Note: the PDK is modified. The flow below ran on ASAP7 with modified .lib files, in which the cells' delays, pin capacitances and power were randomly rescaled. The results are therefore not those of the original ASAP7. The other PDK files (.lef, .gds, wire RC) are unchanged.

File: src/rtl/uart_pkg.sv
// uart_pkg: shared UART definitions for the transmitter and the LSU address decode.
//   uart_tx_state_e           transmitter FSM states
//   UART_FRAME_BITS           serial bits per frame, including start and stop
//   UART_DEFAULT_CLKS_PER_BIT 100 MHz core clock / 115200 baud
//   UART_DATA_ADDR            store address that launches a frame
// Optional feature macro: UART_TX_PARITY_EN (adds an even parity bit, 8E1).
package uart_pkg;

`ifdef UART_TX_PARITY_EN
  localparam int unsigned UART_FRAME_BITS = 11;
`else
  localparam int unsigned UART_FRAME_BITS = 10;
`endif

  localparam int unsigned UART_DEFAULT_CLKS_PER_BIT = 868;
  localparam logic [31:0] UART_DATA_ADDR            = 32'h1000_0000;

  typedef enum logic [2:0] {
    StIdle,
    StStart,
    StData,
`ifdef UART_TX_PARITY_EN
    StParity,
`endif
    StStop
  } uart_tx_state_e;

endpackage

File: src/rtl/uart_baud_cnt.sv
// uart_baud_cnt: bit-period counter for the UART transmitter.
//   clk  in  core clock
//   rst  in  synchronous reset, active-high
//   clr  in  hold the counter at zero
//   tick out high in the last cycle of each bit period
module uart_baud_cnt
  import uart_pkg::*;
#(
  parameter int unsigned CLKS_PER_BIT = UART_DEFAULT_CLKS_PER_BIT
) (
  input  logic clk,
  input  logic rst,
  input  logic clr,
  output logic tick
);

  localparam int unsigned CntW = $clog2(CLKS_PER_BIT);

  logic [CntW-1:0] r_cnt;

  assign tick = (r_cnt == CntW'(CLKS_PER_BIT - 1));

  always_ff @(posedge clk) begin
    if (rst || clr) begin
      r_cnt <= '0;
    end else if (tick) begin
      r_cnt <= '0;
    end else begin
      r_cnt <= r_cnt + 1'b1;
    end
  end

endmodule

File: src/rtl/uart_tx.sv
// uart_tx: memory-mapped UART transmitter, 8N1 (8E1 with UART_TX_PARITY_EN defined).
//   clk      in  core clock
//   rst      in  synchronous reset, active-high
//   tx_start in  one-cycle store strobe to the UART data address
//   tx_data  in  byte to send, sampled only when tx_start is accepted
//   t_byte_i out transmitter busy, drives the hazard unit stall
//   tx_done  out one-cycle pulse as a frame completes
//   tx_out   out serial line, idles high
// Optional feature macro: UART_TX_PARITY_EN.
module uart_tx
  import uart_pkg::*;
#(
  parameter int unsigned CLKS_PER_BIT = UART_DEFAULT_CLKS_PER_BIT,
  parameter int unsigned DATA_BITS    = 8
) (
  input  logic                 clk,
  input  logic                 rst,
  input  logic                 tx_start,
  input  logic [DATA_BITS-1:0] tx_data,
  output logic                 t_byte_i,
  output logic                 tx_done,
  output logic                 tx_out
);

  uart_tx_state_e       r_state, w_state_d;
  logic [DATA_BITS-1:0] r_shift, w_shift_d;
  logic [2:0]           r_idx, w_idx_d;
  logic                 r_busy, r_done, r_line;
  logic                 w_done_d, w_line_d;
  logic                 w_tick, w_clr;
`ifdef UART_TX_PARITY_EN
  logic                 r_par, w_par_d;
`endif

  // Held clear while idle so the first bit period starts at zero on acceptance.
  assign w_clr = (r_state == StIdle);

  uart_baud_cnt #(
    .CLKS_PER_BIT(CLKS_PER_BIT)
  ) u_baud_cnt (
    .clk  (clk),
    .rst  (rst),
    .clr  (w_clr),
    .tick (w_tick)
  );

  always_comb begin
    w_state_d = r_state;
    w_shift_d = r_shift;
    w_idx_d   = r_idx;
    w_done_d  = 1'b0;
`ifdef UART_TX_PARITY_EN
    w_par_d   = r_par;
`endif
    unique case (r_state)
      StIdle: begin
        if (tx_start) begin
          w_shift_d = tx_data;
          w_idx_d   = '0;
`ifdef UART_TX_PARITY_EN
          w_par_d   = ^tx_data;
`endif
          w_state_d = StStart;
        end
      end
      StStart: begin
        if (w_tick) w_state_d = StData;
      end
      StData: begin
        if (w_tick) begin
          w_shift_d = r_shift >> 1;
          w_idx_d   = r_idx + 3'd1;
          if (r_idx == 3'(DATA_BITS - 1)) begin
`ifdef UART_TX_PARITY_EN
            w_state_d = StParity;
`else
            w_state_d = StStop;
`endif
          end
        end
      end
`ifdef UART_TX_PARITY_EN
      StParity: begin
        if (w_tick) w_state_d = StStop;
      end
`endif
      StStop: begin
        if (w_tick) begin
          w_state_d = StIdle;
          w_done_d  = 1'b1;
        end
      end
      default: w_state_d = StIdle;
    endcase
  end

  // Line level is decoded from the next state so tx_out comes straight from a flop.
  always_comb begin
    w_line_d = 1'b1;
    unique case (w_state_d)
      StIdle:   w_line_d = 1'b1;
      StStart:  w_line_d = 1'b0;
      StData:   w_line_d = w_shift_d[0];
`ifdef UART_TX_PARITY_EN
      StParity: w_line_d = w_par_d;
`endif
      StStop:   w_line_d = 1'b1;
      default:  w_line_d = 1'b1;
    endcase
  end

  always_ff @(posedge clk) begin
    if (rst) begin
      r_state <= StIdle;
      r_shift <= '0;
      r_idx   <= '0;
      r_busy  <= 1'b0;
      r_done  <= 1'b0;
      r_line  <= 1'b1;
`ifdef UART_TX_PARITY_EN
      r_par   <= 1'b0;
`endif
    end else begin
      r_state <= w_state_d;
      r_shift <= w_shift_d;
      r_idx   <= w_idx_d;
      r_busy  <= (w_state_d != StIdle);
      r_done  <= w_done_d;
      r_line  <= w_line_d;
`ifdef UART_TX_PARITY_EN
      r_par   <= w_par_d;
`endif
    end
  end

  assign t_byte_i = r_busy;
  assign tx_done  = r_done;
  assign tx_out   = r_line;

endmodule
File: config.mk
export PLATFORM = asap7
export DESIGN_NAME = uart_tx
export DESIGN_NICKNAME = d
export VERILOG_FILES = /design/src/rtl/uart_pkg.sv /design/src/rtl/uart_baud_cnt.sv /design/src/rtl/uart_tx.sv
export SDC_FILE = /design/constraint.sdc
export NUM_CORES = 1
export LEC_CHECK = 0
export ABC_AREA = 1
export BUFFER_PORTS_ARGS = -buffer_cell BUFx2_ASAP7_75t_R
export CAP_MARGIN = 0
export CORE_MARGIN = 2.5
export CORE_UTILIZATION = 50
export CORNER = TC
export CTS_CLUSTER_DIAMETER = 50
export DETAILED_ROUTE_END_ITERATION = 6
export PLACE_DENSITY = 0.72
export SLEW_MARGIN = 25
export SYNTH_ARGS = -nofsm -noshare
export SYNTH_HDL_FRONTEND = slang
export SYNTH_SLANG_ARGS = --single-unit
export TC_NLDM_LIB_FILES = /design/modified/asap7sc7p5t_AO_RVT_TT_nldm_211120.lib /design/modified/asap7sc7p5t_INVBUF_RVT_TT_nldm_220122.lib /design/modified/asap7sc7p5t_OA_RVT_TT_nldm_211120.lib /design/modified/asap7sc7p5t_SIMPLE_RVT_TT_nldm_211120.lib /design/modified/asap7sc7p5t_SEQ_RVT_TT_nldm_220123.lib
export TNS_END_PERCENT = 30
File: constraint.sdc
# times in ps, capacitances in fF
create_clock -name clk -period 220 [get_ports clk]
set_input_delay 66 -clock clk [delete_from_list [all_inputs] [get_ports clk]]
set_output_delay 66 -clock clk [all_outputs]
set_load 1 [all_outputs]
File: asap7_excerpts/config.mk
# Excerpt of asap7/config.mk
# A value set with ?= is a default, which the design's own settings replace.
export DONT_USE_CELLS          = *x1p*_ASAP7* *xp*_ASAP7*
export DONT_USE_CELLS          += SDF* ICG*
export IO_PLACER_H             ?= M4
export IO_PLACER_V             ?= M5
export PLACE_DENSITY ?= 0.60
export MIN_ROUTING_LAYER       ?= M2
export MIN_CLK_ROUTING_LAYER   ?= M4
export MAX_ROUTING_LAYER       ?= M7
File: asap7_excerpts/tech.lef
# Excerpt of asap7/lef/asap7_tech_1x_201209.lef
LAYER M2
  TYPE ROUTING ;
  DIRECTION HORIZONTAL ;
  WIDTH 0.018 ;
  PITCH 0.045 0.036 ;
END M2
LAYER M3
  TYPE ROUTING ;
  DIRECTION VERTICAL ;
  PITCH 0.036 ;
  WIDTH 0.018 ;
END M3
LAYER M4
  TYPE ROUTING ;
  DIRECTION HORIZONTAL ;
  PITCH 0.048 ;
  WIDTH 0.024 ;
END M4
LAYER M5
  TYPE ROUTING ;
  DIRECTION VERTICAL ;
  PITCH 0.048 ;
  WIDTH 0.024 ;
END M5
LAYER M6
  TYPE ROUTING ;
  DIRECTION HORIZONTAL ;
  PITCH 0.064 ;
  WIDTH 0.032 ;
END M6
LAYER M7
  TYPE ROUTING ;
  DIRECTION VERTICAL ;
  PITCH 0.064 ;
  WIDTH 0.032 ;
  TYPE ROUTING ;
  DIRECTION VERTICAL ;
END M7
# Excerpt of asap7/lef/asap7sc7p5t_28_R_1x_220121a.lef
SITE asap7sc7p5t
  CLASS CORE ;
  SIZE 0.054 BY 0.270 ;
END asap7sc7p5t
File: asap7_excerpts/setRC.tcl
# Excerpt of asap7/setRC.tcl
# kohm/um and fF/um, for estimates until the routed wires are extracted.
set_layer_rc -layer M2 -resistance 4.62311E-02 -capacitance 1.84542E-01
set_layer_rc -layer M3 -resistance 3.63251E-02 -capacitance 1.53955E-01
set_layer_rc -layer M4 -resistance 2.03083E-02 -capacitance 1.89434E-01
set_layer_rc -layer M5 -resistance 1.93005E-02 -capacitance 1.71593E-01
set_layer_rc -layer M6 -resistance 1.18619E-02 -capacitance 1.76146E-01
set_layer_rc -layer M7 -resistance 1.25311E-02 -capacitance 1.47030E-01
set_wire_rc -signal -resistance 3.23151E-02 -capacitance 1.73323E-01
set_wire_rc -clock -resistance 5.13971E-02 -capacitance 1.44549E-01
File: asap7_excerpts/modified/cells.lib
/* Modified .lib (not the original ASAP7 values) */
/* An excerpt, not the whole library; the values are the modified ones that the flow read. It holds,
   for a selection of cell families, the type with the most instances after synthesis (run 1). Some
   cells of the worst setup path after synthesis (run 1) are included. Delay tables are given for
   some arcs of that path, cut to the rows and columns near its slews and loads. The other tables
   are samples, cut to their first index points. Units and nominal conditions, the same in each
   file, are given once. Everything else is left out. */
/* /design/modified/asap7sc7p5t_AO_RVT_TT_nldm_211120.lib (modified) */
library (asap7sc7p5t_AO_RVT_TT_nldm_211120) {
  delay_model : table_lookup;
  capacitive_load_unit (1,ff);
  leakage_power_unit : "1pW";
  time_unit : "1ps";
  voltage_unit : "1V";
  nom_voltage : 0.7;
  lu_table_template (delay_template_7x7_x1) {
    variable_1 : input_net_transition;
    variable_2 : total_output_net_capacitance;
  }
  power_lut_template (power_template_7x7_x1) {
    variable_1 : input_transition_time;
    variable_2 : total_output_net_capacitance;
  }
  cell (AOI21x1_ASAP7_75t_R) {
    area : 0.11664;
    leakage_power () {
      value : 69.8275;
    }
    pin (Y) {
      direction : output;
      function : "(!A1 * !B) + (!A2 * !B)";
      max_capacitance : 23.04;
      timing () {
        related_pin : "A2";
        timing_sense : negative_unate;
        timing_type : combinational;
        cell_rise (delay_template_7x7_x1) {
          index_1 ("20, 40");
          index_2 ("0.72, 1.44, 2.88");
          values ( \
            "11.1519, 13.5641, 18.0256", \
            "13.9644, 16.8713, 21.9927" \
          );
        }
      }
      internal_power () {
        related_pin : "B";
        when : "(!A1 * !A2)";
        rise_power (power_template_7x7_x1) {
          index_1 ("5, 10");
          index_2 ("0.36, 0.72, 1.44");
          values ( \
            "0.377949, 0.38383, 0.391006", \
            "0.369389, 0.376703, 0.38332" \
          );
        }
      }
    }
    pin (A1) {
      direction : input;
      capacitance : 0.85664;
      rise_capacitance : 0.846099;
      fall_capacitance : 0.85664;
    }
    pin (A2) {
      direction : input;
      capacitance : 0.741733;
      rise_capacitance : 0.741733;
      fall_capacitance : 0.741098;
    }
    pin (B) {
      direction : input;
      capacitance : 0.873465;
      rise_capacitance : 0.873465;
      fall_capacitance : 0.871948;
    }
  }
}
/* /design/modified/asap7sc7p5t_INVBUF_RVT_TT_nldm_220122.lib (modified) */
library (asap7sc7p5t_INVBUF_RVT_TT_nldm_211120) {
  lu_table_template (delay_template_7x7_x1) {
    variable_1 : input_net_transition;
    variable_2 : total_output_net_capacitance;
  }
  cell (BUFx6f_ASAP7_75t_R) {
    area : 0.1458;
    leakage_power () {
      value : 319.232;
    }
    pin (Y) {
      direction : output;
      function : "A";
      max_capacitance : 184.32;
      timing () {
        related_pin : "A";
        timing_sense : positive_unate;
        timing_type : combinational;
        cell_rise (delay_template_7x7_x1) {
          index_1 ("5, 10, 20");
          index_2 ("2.88, 5.76, 11.52");
          values ( \
            "12.4856, 14.5438, 18.1585", \
            "13.9569, 16.0109, 19.6307", \
            "16.7667, 18.8124, 22.4171" \
          );
        }
      }
    }
    pin (A) {
      direction : input;
      capacitance : 1.09461;
      rise_capacitance : 1.09354;
      fall_capacitance : 1.09461;
    }
  }
  cell (INVx1_ASAP7_75t_R) {
    area : 0.04374;
    leakage_power () {
      value : 42.9734;
    }
    pin (Y) {
      direction : output;
      function : "!A";
      max_capacitance : 46.08;
    }
    pin (A) {
      direction : input;
      capacitance : 0.446348;
      rise_capacitance : 0.446348;
      fall_capacitance : 0.446146;
    }
  }
  cell (INVx2_ASAP7_75t_R) {
    area : 0.05832;
    pin (Y) {
      direction : output;
      function : "!A";
      max_capacitance : 92.16;
      timing () {
        related_pin : "A";
        timing_sense : negative_unate;
        timing_type : combinational;
        cell_fall (delay_template_7x7_x1) {
          index_1 ("40, 80");
          index_2 ("1.44, 2.88");
          values ( \
            "13.1038, 17.9657", \
            "17.097, 23.8223" \
          );
        }
      }
    }
    pin (A) {
      direction : input;
      capacitance : 0.858823;
      rise_capacitance : 0.858823;
      fall_capacitance : 0.857959;
    }
  }
}
/* /design/modified/asap7sc7p5t_OA_RVT_TT_nldm_211120.lib (modified) */
library (asap7sc7p5t_OA_RVT_TT_nldm_211120) {
  lu_table_template (delay_template_7x7_x1) {
    variable_1 : input_net_transition;
    variable_2 : total_output_net_capacitance;
  }
  cell (OA21x2_ASAP7_75t_R) {
    area : 0.10206;
    leakage_power () {
      value : 163.596;
    }
    pin (Y) {
      direction : output;
      function : "(A1 * B) + (A2 * B)";
      max_capacitance : 92.16;
      timing () {
        related_pin : "A1";
        timing_sense : positive_unate;
        timing_type : combinational;
        cell_rise (delay_template_7x7_x1) {
          index_1 ("5, 10");
          index_2 ("1.44, 2.88, 5.76");
          values ( \
            "26.2936, 30.8909, 38.8701", \
            "28.1895, 32.7836, 40.753" \
          );
        }
      }
    }
    pin (A1) {
      direction : input;
      capacitance : 0.432654;
      rise_capacitance : 0.426773;
      fall_capacitance : 0.432654;
    }
    pin (A2) {
      direction : input;
      capacitance : 0.456215;
      rise_capacitance : 0.455461;
      fall_capacitance : 0.456215;
    }
    pin (B) {
      direction : input;
      capacitance : 0.44667;
      rise_capacitance : 0.44667;
      fall_capacitance : 0.440787;
    }
  }
}
/* /design/modified/asap7sc7p5t_SIMPLE_RVT_TT_nldm_211120.lib (modified) */
library (asap7sc7p5t_SIMPLE_RVT_TT_nldm_211120) {
  lu_table_template (delay_template_7x7_x1) {
    variable_1 : input_net_transition;
    variable_2 : total_output_net_capacitance;
  }
  power_lut_template (power_template_7x7_x1) {
    variable_1 : input_transition_time;
    variable_2 : total_output_net_capacitance;
  }
  cell (AND2x2_ASAP7_75t_R) {
    area : 0.08748;
    leakage_power () {
      value : 118.331;
    }
    pin (Y) {
      direction : output;
      function : "(A * B)";
      max_capacitance : 92.16;
    }
    pin (A) {
      direction : input;
      capacitance : 0.41566;
      rise_capacitance : 0.41566;
      fall_capacitance : 0.404289;
    }
    pin (B) {
      direction : input;
      capacitance : 0.452637;
      rise_capacitance : 0.452381;
      fall_capacitance : 0.452637;
    }
  }
  cell (AND4x2_ASAP7_75t_R) {
    area : 0.11664;
    pin (Y) {
      direction : output;
      function : "(A * B * C * D)";
      max_capacitance : 92.16;
      timing () {
        related_pin : "C";
        timing_sense : positive_unate;
        timing_type : combinational;
        cell_rise (delay_template_7x7_x1) {
          index_1 ("20, 40");
          index_2 ("1.44, 2.88");
          values ( \
            "31.0134, 34.8515", \
            "33.8628, 37.6934" \
          );
        }
      }
    }
    pin (A) {
      direction : input;
      capacitance : 0.510928;
      rise_capacitance : 0.510095;
      fall_capacitance : 0.510928;
    }
    pin (B) {
      direction : input;
      capacitance : 0.473993;
      rise_capacitance : 0.473993;
      fall_capacitance : 0.464591;
    }
    pin (C) {
      direction : input;
      capacitance : 0.471867;
      rise_capacitance : 0.471867;
      fall_capacitance : 0.461333;
    }
    pin (D) {
      direction : input;
      capacitance : 0.486602;
      rise_capacitance : 0.486602;
      fall_capacitance : 0.47569;
    }
  }
  cell (NAND2x1_ASAP7_75t_R) {
    area : 0.08748;
    leakage_power () {
      value : 72.076;
    }
    pin (Y) {
      direction : output;
      function : "(!A) + (!B)";
      max_capacitance : 46.08;
    }
    pin (A) {
      direction : input;
      capacitance : 0.772343;
      rise_capacitance : 0.772343;
      fall_capacitance : 0.744097;
    }
    pin (B) {
      direction : input;
      capacitance : 0.772458;
      rise_capacitance : 0.771298;
      fall_capacitance : 0.772458;
    }
  }
  cell (NAND2x2_ASAP7_75t_R) {
    area : 0.1458;
    pin (Y) {
      direction : output;
      function : "(!A) + (!B)";
      max_capacitance : 92.16;
      timing () {
        related_pin : "A";
        timing_sense : negative_unate;
        timing_type : combinational;
        cell_rise (delay_template_7x7_x1) {
          index_1 ("10, 20");
          index_2 ("1.44, 2.88");
          values ( \
            "15.3619, 19.1951", \
            "20.027, 23.9232" \
          );
        }
      }
    }
    pin (A) {
      direction : input;
      capacitance : 1.4992;
      rise_capacitance : 1.4992;
      fall_capacitance : 1.44108;
    }
    pin (B) {
      direction : input;
      capacitance : 1.59083;
      rise_capacitance : 1.58975;
      fall_capacitance : 1.59083;
    }
  }
  cell (NOR2x1_ASAP7_75t_R) {
    area : 0.08748;
    leakage_power () {
      value : 38.5695;
    }
    pin (Y) {
      direction : output;
      function : "(!A * !B)";
      max_capacitance : 46.08;
      timing () {
        related_pin : "B";
        timing_sense : negative_unate;
        timing_type : combinational;
        cell_rise (delay_template_7x7_x1) {
          index_1 ("10, 20");
          index_2 ("1.44, 2.88");
          values ( \
            "14.2569, 20.5771", \
            "17.7242, 24.2178" \
          );
        }
        cell_fall (delay_template_7x7_x1) {
          index_1 ("10, 20, 40");
          index_2 ("0.72, 1.44, 2.88");
          values ( \
            "10.1482, 12.9267, 18.4182", \
            "13.084, 16.6142, 22.251", \
            "17.1117, 21.9233, 29.3488" \
          );
        }
      }
      internal_power () {
        related_pin : "B";
        rise_power (power_template_7x7_x1) {
          index_1 ("5, 10, 20");
          index_2 ("0.72, 1.44");
          values ( \
            "0.28054, 0.286038", \
            "0.271645, 0.280105", \
            "0.265539, 0.270046" \
          );
        }
      }
    }
    pin (A) {
      direction : input;
      capacitance : 0.781061;
      rise_capacitance : 0.75172;
      fall_capacitance : 0.781061;
    }
    pin (B) {
      direction : input;
      capacitance : 0.7934;
      rise_capacitance : 0.7934;
      fall_capacitance : 0.791474;
    }
  }
  cell (OR2x2_ASAP7_75t_R) {
    area : 0.08748;
    leakage_power () {
      value : 109.636;
    }
    pin (Y) {
      direction : output;
      function : "(A) + (B)";
      max_capacitance : 92.16;
      timing () {
        related_pin : "A";
        timing_sense : positive_unate;
        timing_type : combinational;
        cell_rise (delay_template_7x7_x1) {
          index_1 ("5, 10");
          index_2 ("1.44, 2.88, 5.76");
          values ( \
            "15.139, 17.8995, 22.8376", \
            "16.5825, 19.356, 24.2964" \
          );
        }
      }
    }
    pin (A) {
      direction : input;
      capacitance : 0.456045;
      rise_capacitance : 0.445912;
      fall_capacitance : 0.456045;
    }
    pin (B) {
      direction : input;
      capacitance : 0.468688;
      rise_capacitance : 0.468688;
      fall_capacitance : 0.467603;
    }
  }
  cell (XOR2x1_ASAP7_75t_R) {
    area : 0.17496;
    leakage_power () {
      value : 118.356;
    }
    pin (Y) {
      direction : output;
      function : "(A * !B) + (!A * B)";
      max_capacitance : 46.08;
      timing () {
        related_pin : "A";
        timing_sense : positive_unate;
        timing_type : combinational;
        when : "!B";
        cell_rise (delay_template_7x7_x1) {
          index_1 ("5, 10");
          index_2 ("0.72, 1.44, 2.88");
          values ( \
            "17.0176, 20.1389, 25.9519", \
            "18.7104, 21.7705, 27.6024" \
          );
        }
      }
    }
    pin (A) {
      direction : input;
      capacitance : 1.29115;
      rise_capacitance : 1.29115;
      fall_capacitance : 1.27736;
    }
    pin (B) {
      direction : input;
      capacitance : 1.29419;
      rise_capacitance : 1.29419;
      fall_capacitance : 1.25868;
    }
  }
}
/* /design/modified/asap7sc7p5t_SEQ_RVT_TT_nldm_220123.lib (modified) */
library (asap7sc7p5t_SEQ_RVT_TT_nldm_220123) {
  lu_table_template (delay_template_7x7) {
    variable_1 : input_net_transition;
    variable_2 : total_output_net_capacitance;
  }
  power_lut_template (passive_power_template_7x1) {
    variable_1 : input_transition_time;
  }
  cell (DFFHQNx1_ASAP7_75t_R) {
    area : 0.2916;
    leakage_power () {
      value : 204.466;
    }
    pin (QN) {
      direction : output;
      function : "IQN";
      max_capacitance : 46.08;
      timing () {
        related_pin : "CLK";
        timing_sense : non_unate;
        timing_type : rising_edge;
        cell_rise (delay_template_7x7) {
          index_1 ("5, 10, 20");
          index_2 ("1.44, 2.88, 5.76");
          values ( \
            "65.2157, 75.2156, 91.9831", \
            "67.397, 77.399, 94.1643", \
            "71.5042, 81.5051, 98.2718" \
          );
        }
      }
    }
    pin (CLK) {
      direction : input;
      capacitance : 0.384536;
      rise_capacitance : 0.384318;
      fall_capacitance : 0.384536;
      internal_power () {
        when : "(!D * !QN)";
        fall_power (passive_power_template_7x1) {
          index_1 ("5, 10");
          values ( \
            "1.13046, 1.1237" \
          );
        }
      }
    }
    pin (D) {
      direction : input;
      capacitance : 0.452646;
      rise_capacitance : 0.452646;
      fall_capacitance : 0.450122;
    }
    ff (IQN,IQNN) {
      clocked_on : "CLK";
      next_state : "!D";
    }
  }
}
# results with the modified .lib
Word-level counts from Yosys, hierarchy flattened

Cells that the tools add are included.

Equal/unequal tests: 9
Shift-type cells: 0
Multiplexer cells: 14
Div/mod/pow operators: 0
$lt $le $gt $ge: 0
Multiply operators: 0
Bitwise logic cells: 1
Reductions and logical operators: 7
Add/subtract/negate cells: 2

Operators by type and width:

| operator              | number |
|---|---|
| $mux 3                | 7 |
| $mux 8                | 2 |
| $pmux 8 s2            | 1 |
| $pmux 3 s4            | 1 |
| $add 10x1->10 const B | 1 |
| $eq 10x10->1 const B  | 1 |
| $eq 3x2->1 const B    | 3 |
| $eq 3x1->1 const B    | 2 |
| $pmux 3 s2            | 1 |
| $reduce_or 2->1       | 2 |
| $add 3x1->3 const B   | 1 |
| $eq 3x3->1 const B    | 1 |
| $logic_not 3->1       | 1 |
| $reduce_and 3->1      | 1 |
| $reduce_bool 3->1     | 1 |
| $ne 2x1->1 const B    | 1 |
| $ne 2x2->1 const B    | 1 |
| $pmux 1 s2            | 1 |
| $reduce_bool 2->1     | 1 |
| $logic_or 1x1->1      | 1 |
| $mux 1                | 1 |
| $not 1->1             | 1 |

Bits in read-only memories: 0
Output and inout bits: 3
Memory bits (writable): 0
Logic and storage cells: 41
Bits in latches: 0
Bits in registers: 27
Input port bits: 11
Memories kept: 0

Logic depth before layout (Yosys ltp)

Gate-level depths: netlist (run 1).

Depth in word-level cells: 6
Depth in mapped cells: 8
Gate-level depth less buffers: 8

Modules after synthesis

From an unflattened synthesis (run 1), not the netlist that was laid out.

Cell total of the unflattened synthesis: 155
Area total of the unflattened synthesis: 20.252 um2

Modules (own cells, without submodules):

| module        | times used | cells an instance | area an instance (um2) |
|---|---|---|---|
| uart_tx       | 1          | 95                | 12.480 |
| uart_baud_cnt | 1          | 60                | 7.771 |

Worst setup path after synthesis (run 1)

Ideal clock, no wire load.

Path kind: register -> register
From: reg r_state[0]
To: reg r_line, in the netlist tx_out
Stages on the path, launching flop included: 8
Clock period less this slack: 236.5 ps
Setup slack: -16.5 ps
Path buffers: 0
Arrival: 210.4 ps
Data required time: 193.9 ps
Cell sequence: DFFHQNx1 -> INVx2 -> NOR2x1 -> AND4x2 -> NOR2x1 -> AOI21x1 -> NOR2x1 -> NAND2x2

Cells in the longest elaborated chain, start to end: 5
Elaborated cells between the ends (all ways): 14
Those cells by class: eq/ne (5); mux (8); reduce/logical (1)

RTL lines:

| item                                     | line           | source |
|---|---|---|
| from (decl)                              | uart_tx.sv:25  | `uart_tx_state_e r_state, w_state_d;` |
| from (signal assigned)                   | uart_tx.sv:114 | `r_state <= StIdle;` |
| from (signal assigned)                   | uart_tx.sv:124 | `r_state <= w_state_d;` |
| $mux 3                                   | uart_tx.sv:73  | `if (r_idx == 3'(DATA_BITS - 1)) begin` |
| $mux 3                                   | uart_tx.sv:70  | `if (w_tick) begin` |
| $pmux 3 s4                               | uart_tx.sv:55  | `unique case (r_state)` |
| $eq 3x2->1 or $eq 3x1->1 (tied branches) | uart_tx.sv:100 | `unique case (w_state_d)` |
| $pmux 1 s2 (*)                           | uart_tx.sv:100 |  |
| to (signal assigned)                     | uart_tx.sv:129 | `r_line <= w_line_d;` |
| to (decl)                                | uart_tx.sv:28  | `logic r_busy, r_done, r_line;` |

Every way passes the cells marked *; elsewhere a longest branch is shown, timed or not.
A chain may end at the register's enable or synchronous reset.

Worst setup path after layout (run 1)

From: reg u_baud_cnt.r_cnt[6]
To: reg r_shift[6]

Cells in the longest elaborated chain, start to end: 3

RTL lines:

| item                       | line                | source |
|---|---|---|
| from (decl)                | uart_baud_cnt.sv:19 | `logic [CntW-1:0] r_cnt;` |
| from (signal assigned)     | uart_baud_cnt.sv:29 | `r_cnt <= r_cnt + 1'b1;` |
| $eq 10x10->1               | uart_baud_cnt.sv:21 | `assign tick = (r_cnt == CntW'(CLKS_PER_BIT - 1));` |
| $ne 2x1->1 (no line)       | n/a                 |  |
| $reduce_and 3->1 (no line) | n/a                 |  |
| to (signal assigned)       | uart_tx.sv:125      | `r_shift <= w_shift_d;` |
| to (decl)                  | uart_tx.sv:26       | `logic [DATA_BITS-1:0] r_shift, w_shift_d;` |

No other way between the ends.

Use of the excerpt's cells after synthesis (run 1)

Cells by type:

| cell type                     | number | area (um2) |
|---|---|---|
| INVx1                         | 27     | 1.181 |
| DFFHQNx1                      | 26     | 7.582 |
| NOR2x1                        | 16     | 1.400 |
| AOI21x1                       | 11     | 1.283 |
| AND2x2                        | 11     | 0.962 |
| OA21x2                        | 7      | 0.714 |
| NAND2x1                       | 5      | 0.437 |
| BUFx6f                        | 3      | 0.437 |
| OR2x2                         | 3      | 0.262 |
| INVx2                         | 2      | 0.117 |
| XOR2x1                        | 1      | 0.175 |
| NAND2x2                       | 1      | 0.146 |
| AND4x2                        | 1      | 0.117 |
| types not in the excerpt (16) | 36     | 4.622 |
| total                         | 150    | 19.435 |

Worst setup path after synthesis (run 1), arc by arc

Ideal clock, no wire load.

Path kind: register -> register
Launch clock arrival: 0.0 ps

Arcs:

| cell type | arc       | edges        | slew at the input (ps) | fanout | load (fF) | cell delay (ps) |
|---|---|---|---|---|---|---|
| DFFHQNx1  | CLK -> QN | rise -> rise | 0.0                    | 5      | 3.35      | 75.8 |
| INVx2     | A -> Y    | rise -> fall | 51.7                   | 3      | 2.11      | 16.8 |
| NOR2x1    | B -> Y    | fall -> rise | 18.8                   | 4      | 2.77      | 23.3 |
| AND4x2    | C -> Y    | rise -> rise | 35.0                   | 3      | 1.71      | 33.9 |
| NOR2x1    | B -> Y    | rise -> fall | 14.7                   | 2      | 2.34      | 18.1 |
| AOI21x1   | A2 -> Y   | fall -> rise | 23.7                   | 1      | 0.79      | 11.9 |
| NOR2x1    | B -> Y    | rise -> fall | 13.1                   | 1      | 1.44      | 14.1 |
| NAND2x2   | A -> Y    | fall -> rise | 18.2                   | 1      | 0.45      | 16.5 |

Arrival: 210.4 ps
Data required time: 193.9 ps
Setup slack: -16.5 ps

# results with the modified .lib
==> impl_metrics.toml, run 1 <==
[status]
status = "finished, violations left"
violations = "negative setup slack"

[grt]
grt_pass1_vias = 1278
track_usage = 0.0325
grt.overflow.total = 0
grt_max_degree = 15
grt_first_pass_wirelength_um = 547

[sta]
period_minus_slack_ps = 226
tns_ps = -27.5
finalCritPeriodShare = 1.03
finClkSkew_ps = 4.05
timing.fmax_mhz = 4430
slew_viol_final = 0
timing.final.hold_violations = 0
layout_setup_ws_ps = -5.91
grt_setup_unrepaired = "true"
slew_headroom = 0.869
setup-violations-final = 9
holdWs_ps = 29.4
worstMarginPinSlew_ps = 41.8

[detailed_routing]
drtAntennaViolNets = 0
avgRoutedWirePerCell_um = 1.34
dr.pass1.iters = 2
vias = 1260
drt-initial-drc-count = 21
routed-wl-m3_um = 141
wl_m4_um = 33
postRouteWirelength_um = 312
drt_drc_violations_left = 0
wl_m2_um = 129
viasPerCell = 5.41

[min_path]
min_from = "tx_data[2]"
min_path_type = "in2reg"
hold_depth = 3
hold_end = "r_shift[2]"

[logic_synthesis]
ys_seq_area_frac = 0.390
netlist_top_cells_area = "DFFHQNx1 (39%), NOR2x1 (7.2%), AOI21x1 (6.6%)"
synth-adder-area-share = 0
netlist_instances = 150
synth_nets = 161
yosysTopAreaCell = "DFFHQNx1"
ys.flop_type = "DFFHQNx1"
ys_types = 29
ys_seq_elements = 26
synth_xor_area_frac = 0.0173
yosys.area_share.simple = 0.285
synth_top_area_share = 0.390
synth_warnings = 1
syn_area_per_cell_um2 = 0.130
synth_compound_area_frac = 0.210
ys_async_sr_fraction = 0
netlist_area_um2 = 19.4
synth_comb_area_leader = "simple AND/OR/NAND/NOR gates"

[critical_path]
slowest_stage = "DFFHQNx1"
path_max_fanout = 7
crit_buf_inv = 1
reg2regPathDepth = 7
timing.rr.end = "r_shift[6]"
cpLargestDelayFamily = "simple AND/OR/NAND/NOR gates"
cp.required_ps = 247
critPathKind = "reg2reg"
r2r-start = "u_baud_cnt.r_cnt[6]"
startpoint_type = "flop"
r2r_slack_ps = -6
arrival_ps = 253
critPathCaptureType = "flop"
worstPathCellList = "NOR2x1, AND3x4, AND2x4, AOI21x1, BUFx3, AO221x1, AND2x2"
cp_slowest_stage_delay_ps = 75

[floorplan]
initial_core_util = 0.531
die_area_um2 = 126
core_area_um2 = 36.6
io_pins = 14
dieHeight_um = 11.2
row_count = 22
die_w_um = 11.2

[place]
portBuffers = 13
routabilityCongestion = 0.483
place_inst = 225
dp_slack_ps = -6.69
post-dp-hpwl_um = 259
place_area_um2 = 23.3

[pwr]
cellPowerDensity_nw_per_um2 = 16900
total_power_uw = 407
peakVddDrop_uv = 4260
leakage_nw = 17.8

[clocking]
cts_tree = "done"
cts_htree_levels = 1
root_buffer = "BUFx2"
cts_hold_buf = 0
cts_buffer_depth = 2
clk_pin_slew_worst_paths_ps = 33
cts_buffers = 3
cts_sinks = 26
clk_latency_ps = 40

[finish]
nFillCells = 197
fin_util = 0.657
n_antenna_cell = 0
drive_gt1_frac = 0.450
fin_area_um2 = 24.0
area_growth_pct = 23.7
fin_nets = 201
fin_cells = 233

[job]
cap_violations = 0
==> routing by layer <==
layer | part of all wire | track usage
M2 | 0.41 | 0.0703
M3 | 0.45 | 0.0613
M5 | 0.022 | 0.00853
M7 | 0 | 0
M6 | 0 | 0
M4 | 0.11 | 0.0183
==> kinds of logic after synthesis <==
family                    count (synthesis)
DFF                                      26
AOI/OAI and AO/OA                        34
and+or+nand+nor                          54
xor gates and xnor gates                  2
buffers and inverters                    34
==> cells in the mapped netlist, types with 3 or more instances <==
cell type / number
AND3x1: 4
DFFHQNx1: 26
AOI22x1: 5
NOR2x1: 16
OA21x2: 7
AO21x1: 4
NAND2x1: 5
BUFx6f: 3
OR2x2: 3
AOI21x1: 11
AO221x1: 3
INVx1: 27
AND2x2: 11
NOR2x2: 3
==> flip-flops by register name (all words and copies together), names as in the netlist <==
signal	flops
r_idx	3
r_shift	8
r_state	2
t_byte_i	1
tx_done	1
tx_out	1
u_baud_cnt.r_cnt	10
==> power by group <==
part | leakage (nW) | total (mW) | internal [mW] | switching, mW
clock network | 0.346 | 0.0778 | 0.0423 | 0.0355
logic | 12.3 | 0.0440 | 0.0272 | 0.0168
registers | 5.12 | 0.285 | 0.284 | 0.00149
==> placed cells by master (no fill, tap or decap) <==
master | netlist | final
BUFx3 | 1 | 26
AO221x1 | 3 | 2
AOI22x1 | 5 | 5
AND2x4 | 2 | 2
NOR3x1 | 2 | 2
BUFx6f | 3 | 1
OR2x2 | 3 | 3
NOR2x1 | 16 | 14
AND3x2 | 2 | 3
AND4x2 | 1 | 1
XOR2x2 | 1 | 1
AOI21x1 | 11 | 11
NOR2x2 | 3 | 5
XOR2x1 | 1 | 1
INVx2 | 2 | 3
DFFHQNx1 | 26 | 26
BUFx8 | 0 | 1
NAND2x1 | 5 | 5
OA21x2 | 7 | 7
BUFx2 | 1 | 16
AND3x4 | 2 | 2
AO21x2 | 1 | 1
AO221x2 | 0 | 1
NAND2x2 | 1 | 1
INVx1 | 27 | 26
OAI21x1 | 1 | 1
AO21x1 | 4 | 4
AND3x1 | 4 | 3
AND2x2 | 11 | 11
AND4x1 | 2 | 2
AOI211x1 | 2 | 2
==> worst max path at each step <==
stage | to | cells after the start | slack (ps) | from
after global placement | u_baud_cnt.r_cnt[9] | 7 | -3 | u_baud_cnt.r_cnt[0]
after detailed placement | tx_out | 7 | -7 | u_baud_cnt.r_cnt[6]
final | r_shift[6] | 7 | -6 | u_baud_cnt.r_cnt[6]
after floorplan | r_idx[0] | 6 | -10 | r_state[0]
after CTS | tx_out | 7 | -8 | u_baud_cnt.r_cnt[6]
after global routing | tx_out | 8 | -16 | u_baud_cnt.r_cnt[6]
==> final cells by class <==
class	count	area (µm²)	share of cell area
well taps	44	1.28	0.0534
multi-input cells	90	10.1	0.420
flip-flops and latches	26	7.58	0.315
inverters	29	1.31	0.0546
repair buffers	40	3.37	0.140
clock buffers	4	0.394	0.0164
==> worst register-to-register path, stage delays in order (launching register included) <==
cell	delay [ps]
DFFHQNx1	75
NOR2x1	22
AND3x4	27
AND2x4	16
AOI21x1	14
BUFx3	24
AO221x1	20
AND2x2	15
==> repair_timing <==
action / in CTS / in global routing
setup buffers: 3 / 1
setup endpoints to repair: 9 / 15
pin swaps: 4 / 6
gates resized for setup: 2 / 1
Power figures use the tool's default switching activity.
==> inputs of run 2 (changes only) <==
SKIP_LAST_GASP = 1   (was default)
# results with the modified .lib
==> impl_metrics.toml, run 2 (synthesis results as in run 1) <==
[floorplan]
io_pins = 14
die_area_um2 = 126
die_w_um = 11.2
dieHeight_um = 11.2
core_area_um2 = 36.6
initial_core_util = 0.531
row_count = 22

[finish]
max_flop_register = "u_baud_cnt.r_cnt"
fin_nets = 202
most-common-layout-cells = "INVx1 (26), BUFx3 (26), DFFHQNx1 (26)"
fin_cells = 234
area_growth_pct = 25.4
n_antenna_cell = 0
multi_input_area_um2 = 10.3
fin_area_um2 = 24.4
drive_gt1_frac = 0.463
nFillCells = 191
top_regs = "u_baud_cnt.r_cnt: 10 flops, r_shift: 8 flops, r_idx: 3 flops"
fin_util = 0.666
regArea_um2 = 7.58
largest_reg_flops = 10

[place]
portBuffers = 13
place_area_um2 = 23.3
place_inst = 225
post-dp-hpwl_um = 259
routabilityCongestion = 0.483
dp_slack_ps = -6.69

[detailed_routing]
drtAntennaViolNets = 0
drt-initial-drc-count = 18
dr.pass1.iters = 2
postRouteWirelength_um = 315
viasPerCell = 5.41
drt_drc_violations_left = 0
vias = 1266
avgRoutedWirePerCell_um = 1.35

[sta]
worstMarginPinSlew_ps = 41.6
holdWs_ps = 29.3
grt_setup_unrepaired = "true"
layout_setup_ws_ps = -6.37
timing.fmax_mhz = 4420
timing.final.hold_violations = 0
finClkSkew_ps = 4.16
slew_headroom = 0.870
finalCritPeriodShare = 1.03
slew_viol_final = 0
tns_ps = -32.2
period_minus_slack_ps = 226
setup-violations-final = 9

[grt]
grt.overflow.total = 0
grt_first_pass_wirelength_um = 546
track_usage = 0.0325
grt_pass1_vias = 1277
grt_max_degree = 15

[pwr]
peakVddDrop_uv = 4260
cellPowerDensity_nw_per_um2 = 16700
total_power_uw = 407
leakage_nw = 18.3

[min_path]
hold_end = "r_shift[2]"
min_path_type = "in2reg"
min_from = "tx_data[2]"
hold_depth = 3

[critical_path]
reg2regPathDepth = 7
cp.required_ps = 247
slowest_stage = "DFFHQNx1"
startpoint_type = "flop"
r2r_slack_ps = -6
cp_slowest_stage_delay_ps = 76
worstPathCellList = "NOR2x1, AND3x4, AND2x4, AOI21x1, BUFx3, AO221x1, AND2x2"
arrival_ps = 254
critPathCaptureType = "flop"
cpLargestDelayFamily = "simple AND/OR/NAND/NOR gates"
critPathKind = "reg2reg"
r2r-start = "u_baud_cnt.r_cnt[6]"
path_max_fanout = 7
crit_buf_inv = 1
timing.rr.end = "r_shift[6]"

[clocking]
cts_buffer_depth = 2
clk_latency_ps = 40
root_buffer = "BUFx2"
cts_htree_levels = 1
cts_buffers = 3
cts_sinks = 26
cts_hold_buf = 0
clk_pin_slew_worst_paths_ps = 33
cts_tree = "done"

[status]
status = "finished, violations left"
violations = "negative setup slack"

[job]
cap_violations = 0
-- run 2: cell count changes in the layout (fill, tap and decap cells not counted), sizes merged --
cell,previous run,this run
BUF,44,45
-- run 2: area by class of cell --
class | instances | share of cell area
multi-input combinational | 90 | 0.422
sequential | 26 | 0.311
timing repair buffer | 41 | 0.144
inverter | 29 | 0.0539
tap | 44 | 0.0527
clock buffer | 4 | 0.0162
-- run 2: power by group --
part	switching [mW]	total [mW]	leakage (nW)	internal [mW]
combinational	0.0169	0.0439	12.8	0.0270
sequential	0.00148	0.285	5.12	0.284
clock	0.0354	0.0777	0.346	0.0423
total	0.0538	0.407	18.3	0.353
-- run 2: layer usage --
layer,global-route usage,vias up,routed length (µm)
M1,-,557,-
M2,0.0701,665,132
M3,0.0613,40,144
M4,0.0183,4,31
M5,0.00853,0,6
M6,0,0,0
M7,0,-,0
-- run 2: worst reg2reg max path, delay by kind of cell (launching register included) --
kind	cells	stage delay, ps
buffers and inverters	1	24
AO/OA/AOI/OAI	2	34
AND/OR/NAND/NOR	4	81
flip-flops	1	76
-- run 2: how the worst max path moves through the flow --
| stage | startpoint | to | slack (ps) | depth (start not counted) |
|---|---|---|---|---|
| finish | u_baud_cnt.r_cnt[6] | r_shift[6] | -6 | 7 |
| global placement | u_baud_cnt.r_cnt[0] | u_baud_cnt.r_cnt[9] | -3 | 7 |
| floorplan | r_state[0] | r_idx[0] | -10 | 6 |
| detailed placement | u_baud_cnt.r_cnt[6] | tx_out | -7 | 7 |
| CTS | u_baud_cnt.r_cnt[6] | tx_out | -8 | 7 |
| global route | u_baud_cnt.r_cnt[6] | tx_out | -16 | 8 |
-- run 2: what timing repair did --
item / 4_1_cts / 5_1_grt
setup endpoints to repair: 9 / 18
setup buffers: 3 / 2
pin swaps: 4 / 7
resized for setup: 1 / 4
gates cloned: 0 / 0
==> inputs of run 3 (changes only) <==
CORE_UTILIZATION = 52   (was 50)
PLACE_DENSITY = 0.75   (was 0.72)
# results with the modified .lib
==> impl_metrics.toml, run 3 (synthesis results as in run 1) <==
[status]
status = "finished, violations left"
violations = "negative setup slack"

[floorplan]
dieHeight_um = 11.1
core_area_um2 = 34.3
row_count = 21
initial_core_util = 0.567
io_pins = 14
die_area_um2 = 123
die_w_um = 11.1

[finish]
fin_area_um2 = 24.0
fin_nets = 200
most-common-layout-cells = "INVx1 (27), DFFHQNx1 (26), BUFx3 (25)"
area_growth_pct = 23.3
largest_reg_flops = 10
fin_util = 0.699
n_antenna_cell = 0
max_flop_register = "u_baud_cnt.r_cnt"
layout_commonest_cell = "INVx1"
drive_gt1_frac = 0.436
top_regs = "u_baud_cnt.r_cnt: 10 flops, r_shift: 8 flops, r_idx: 3 flops"

[place]
place_area_um2 = 23.3
post-dp-hpwl_um = 264
routabilityCongestion = 0.472
portBuffers = 13

[detailed_routing]
viasPerCell = 5.62
drt-initial-drc-count = 9
drtAntennaViolNets = 0
drt_drc_violations_left = 0
dr.pass1.iters = 2
postRouteWirelength_um = 312
vias = 1292
avgRoutedWirePerCell_um = 1.36
routed-wl-m3_um = 157
wl_m2_um = 115
wl_m4_um = 14

[critical_path]
reg2regPathDepth = 7
critPathCaptureType = "flop"
crit_buf_inv = 1
cp_slowest_stage_delay_ps = 82
r2r_slack_ps = -4
startpoint_type = "flop"
arrival_ps = 251
timing.rr.end = "u_baud_cnt.r_cnt[9]"
path_max_fanout = 4
worstPathCellList = "NOR2x2, BUFx3, AND3x4, AND3x2, AND3x4, XOR2x1, NOR2x2"
cp.required_ps = 247
r2r-start = "u_baud_cnt.r_cnt[0]"
cpLargestDelayFamily = "simple AND/OR/NAND/NOR gates"
cp.depth = 7
critPathKind = "reg2reg"
slowest_stage = "DFFHQNx1"

[min_path]
hold_depth = 3
hold_end = "r_shift[1]"
min_path_type = "in2reg"
min_from = "tx_data[1]"

[clocking]
cts_tree = "done"
cts_buffer_depth = 2
cts_sinks = 26
root_buffer = "BUFx2"
cts_buffers = 3
clk_pin_slew_worst_paths_ps = 31
cts_htree_levels = 1
clk_latency_ps = 39
cts_hold_buf = 0

[sta]
slew_headroom = 0.837
finClkSkew_ps = 3.23
timing.fmax_mhz = 4470
setup-violations-final = 8
grt_setup_unrepaired = "true"
finalCritPeriodShare = 1.02
period_minus_slack_ps = 224
timing.final.hold_violations = 0
slew_viol_final = 0
layout_setup_ws_ps = -3.66
worstMarginPinSlew_ps = 52.1

[pwr]
peakVddDrop_uv = 5150
leakage_nw = 17.6
cellPowerDensity_nw_per_um2 = 16900
total_power_uw = 406

[grt]
grt.overflow.total = 0
grt_pass1_vias = 1300
grt_max_degree = 15
track_usage = 0.0322
grt_first_pass_wirelength_um = 530

[job]
cap_violations = 0
run 3: layout make-up:
class,instances,area (µm²)
tap,42,1.22
timing repair buffer,39,3.28
sequential,26,7.58
clock buffer,4,0.394
inverter,29,1.30
fill,176,10.3
multi-input combinational,90,10.2
run 3: stage by stage:
stage	hold slack [ps]	TNS (ps)	worst slack, ps	cells
after global placement	68.9	-9.73	-4.04	224
after global routing	29.1	-109	-13.1	230
after detailed placement	70.6	-22.8	-5.71	224
after CTS	30.5	-23.7	-4.00	230
final	31.8	-17.7	-3.66	230
after floorplan	65.7	-55.5	-9.88	150
run 3: worst max-delay path by stage:
stage | startpoint | end | slack (ps)
2_1_floorplan | r_state[0] | r_idx[0] | -10
6_report | u_baud_cnt.r_cnt[0] | u_baud_cnt.r_cnt[9] | -4
3_3_place_gp | u_baud_cnt.r_cnt[6] | tx_out | -4
4_1_cts | u_baud_cnt.r_cnt[1] | u_baud_cnt.r_cnt[7] | -4
3_5_place_dp | u_baud_cnt.r_cnt[6] | tx_out | -6
5_1_grt | u_baud_cnt.r_cnt[6] | tx_out | -13
run 3: what timing repair did:
action                                  CTS  global route
endpoints found under the setup margin    9            17
resized for setup                         2             0
pin swaps                                 3             4
setup buffers                             2             0
run 3: worst min-delay path, cell delays in order:
cell	delay, ps
BUFx2	13
AOI22x1	8
AOI21x1	7
run 3: where the power goes:
part	total, mW	internal [mW]	switching [mW]
Sequential	0.285	0.284	0.00144
Combinational	0.0445	0.0275	0.0170
Clock	0.0766	0.0423	0.0343
run 3: per-layer routing:
metal	global-route usage	vias to the layer above	share of wire
M4	0.0104	15	0.045
M5	0.0189	0	0.077
M7	0	-	0
M1	-	552	-
M2	0.0613	684	0.37
M6	0	0	0
M3	0.0662	41	0.50
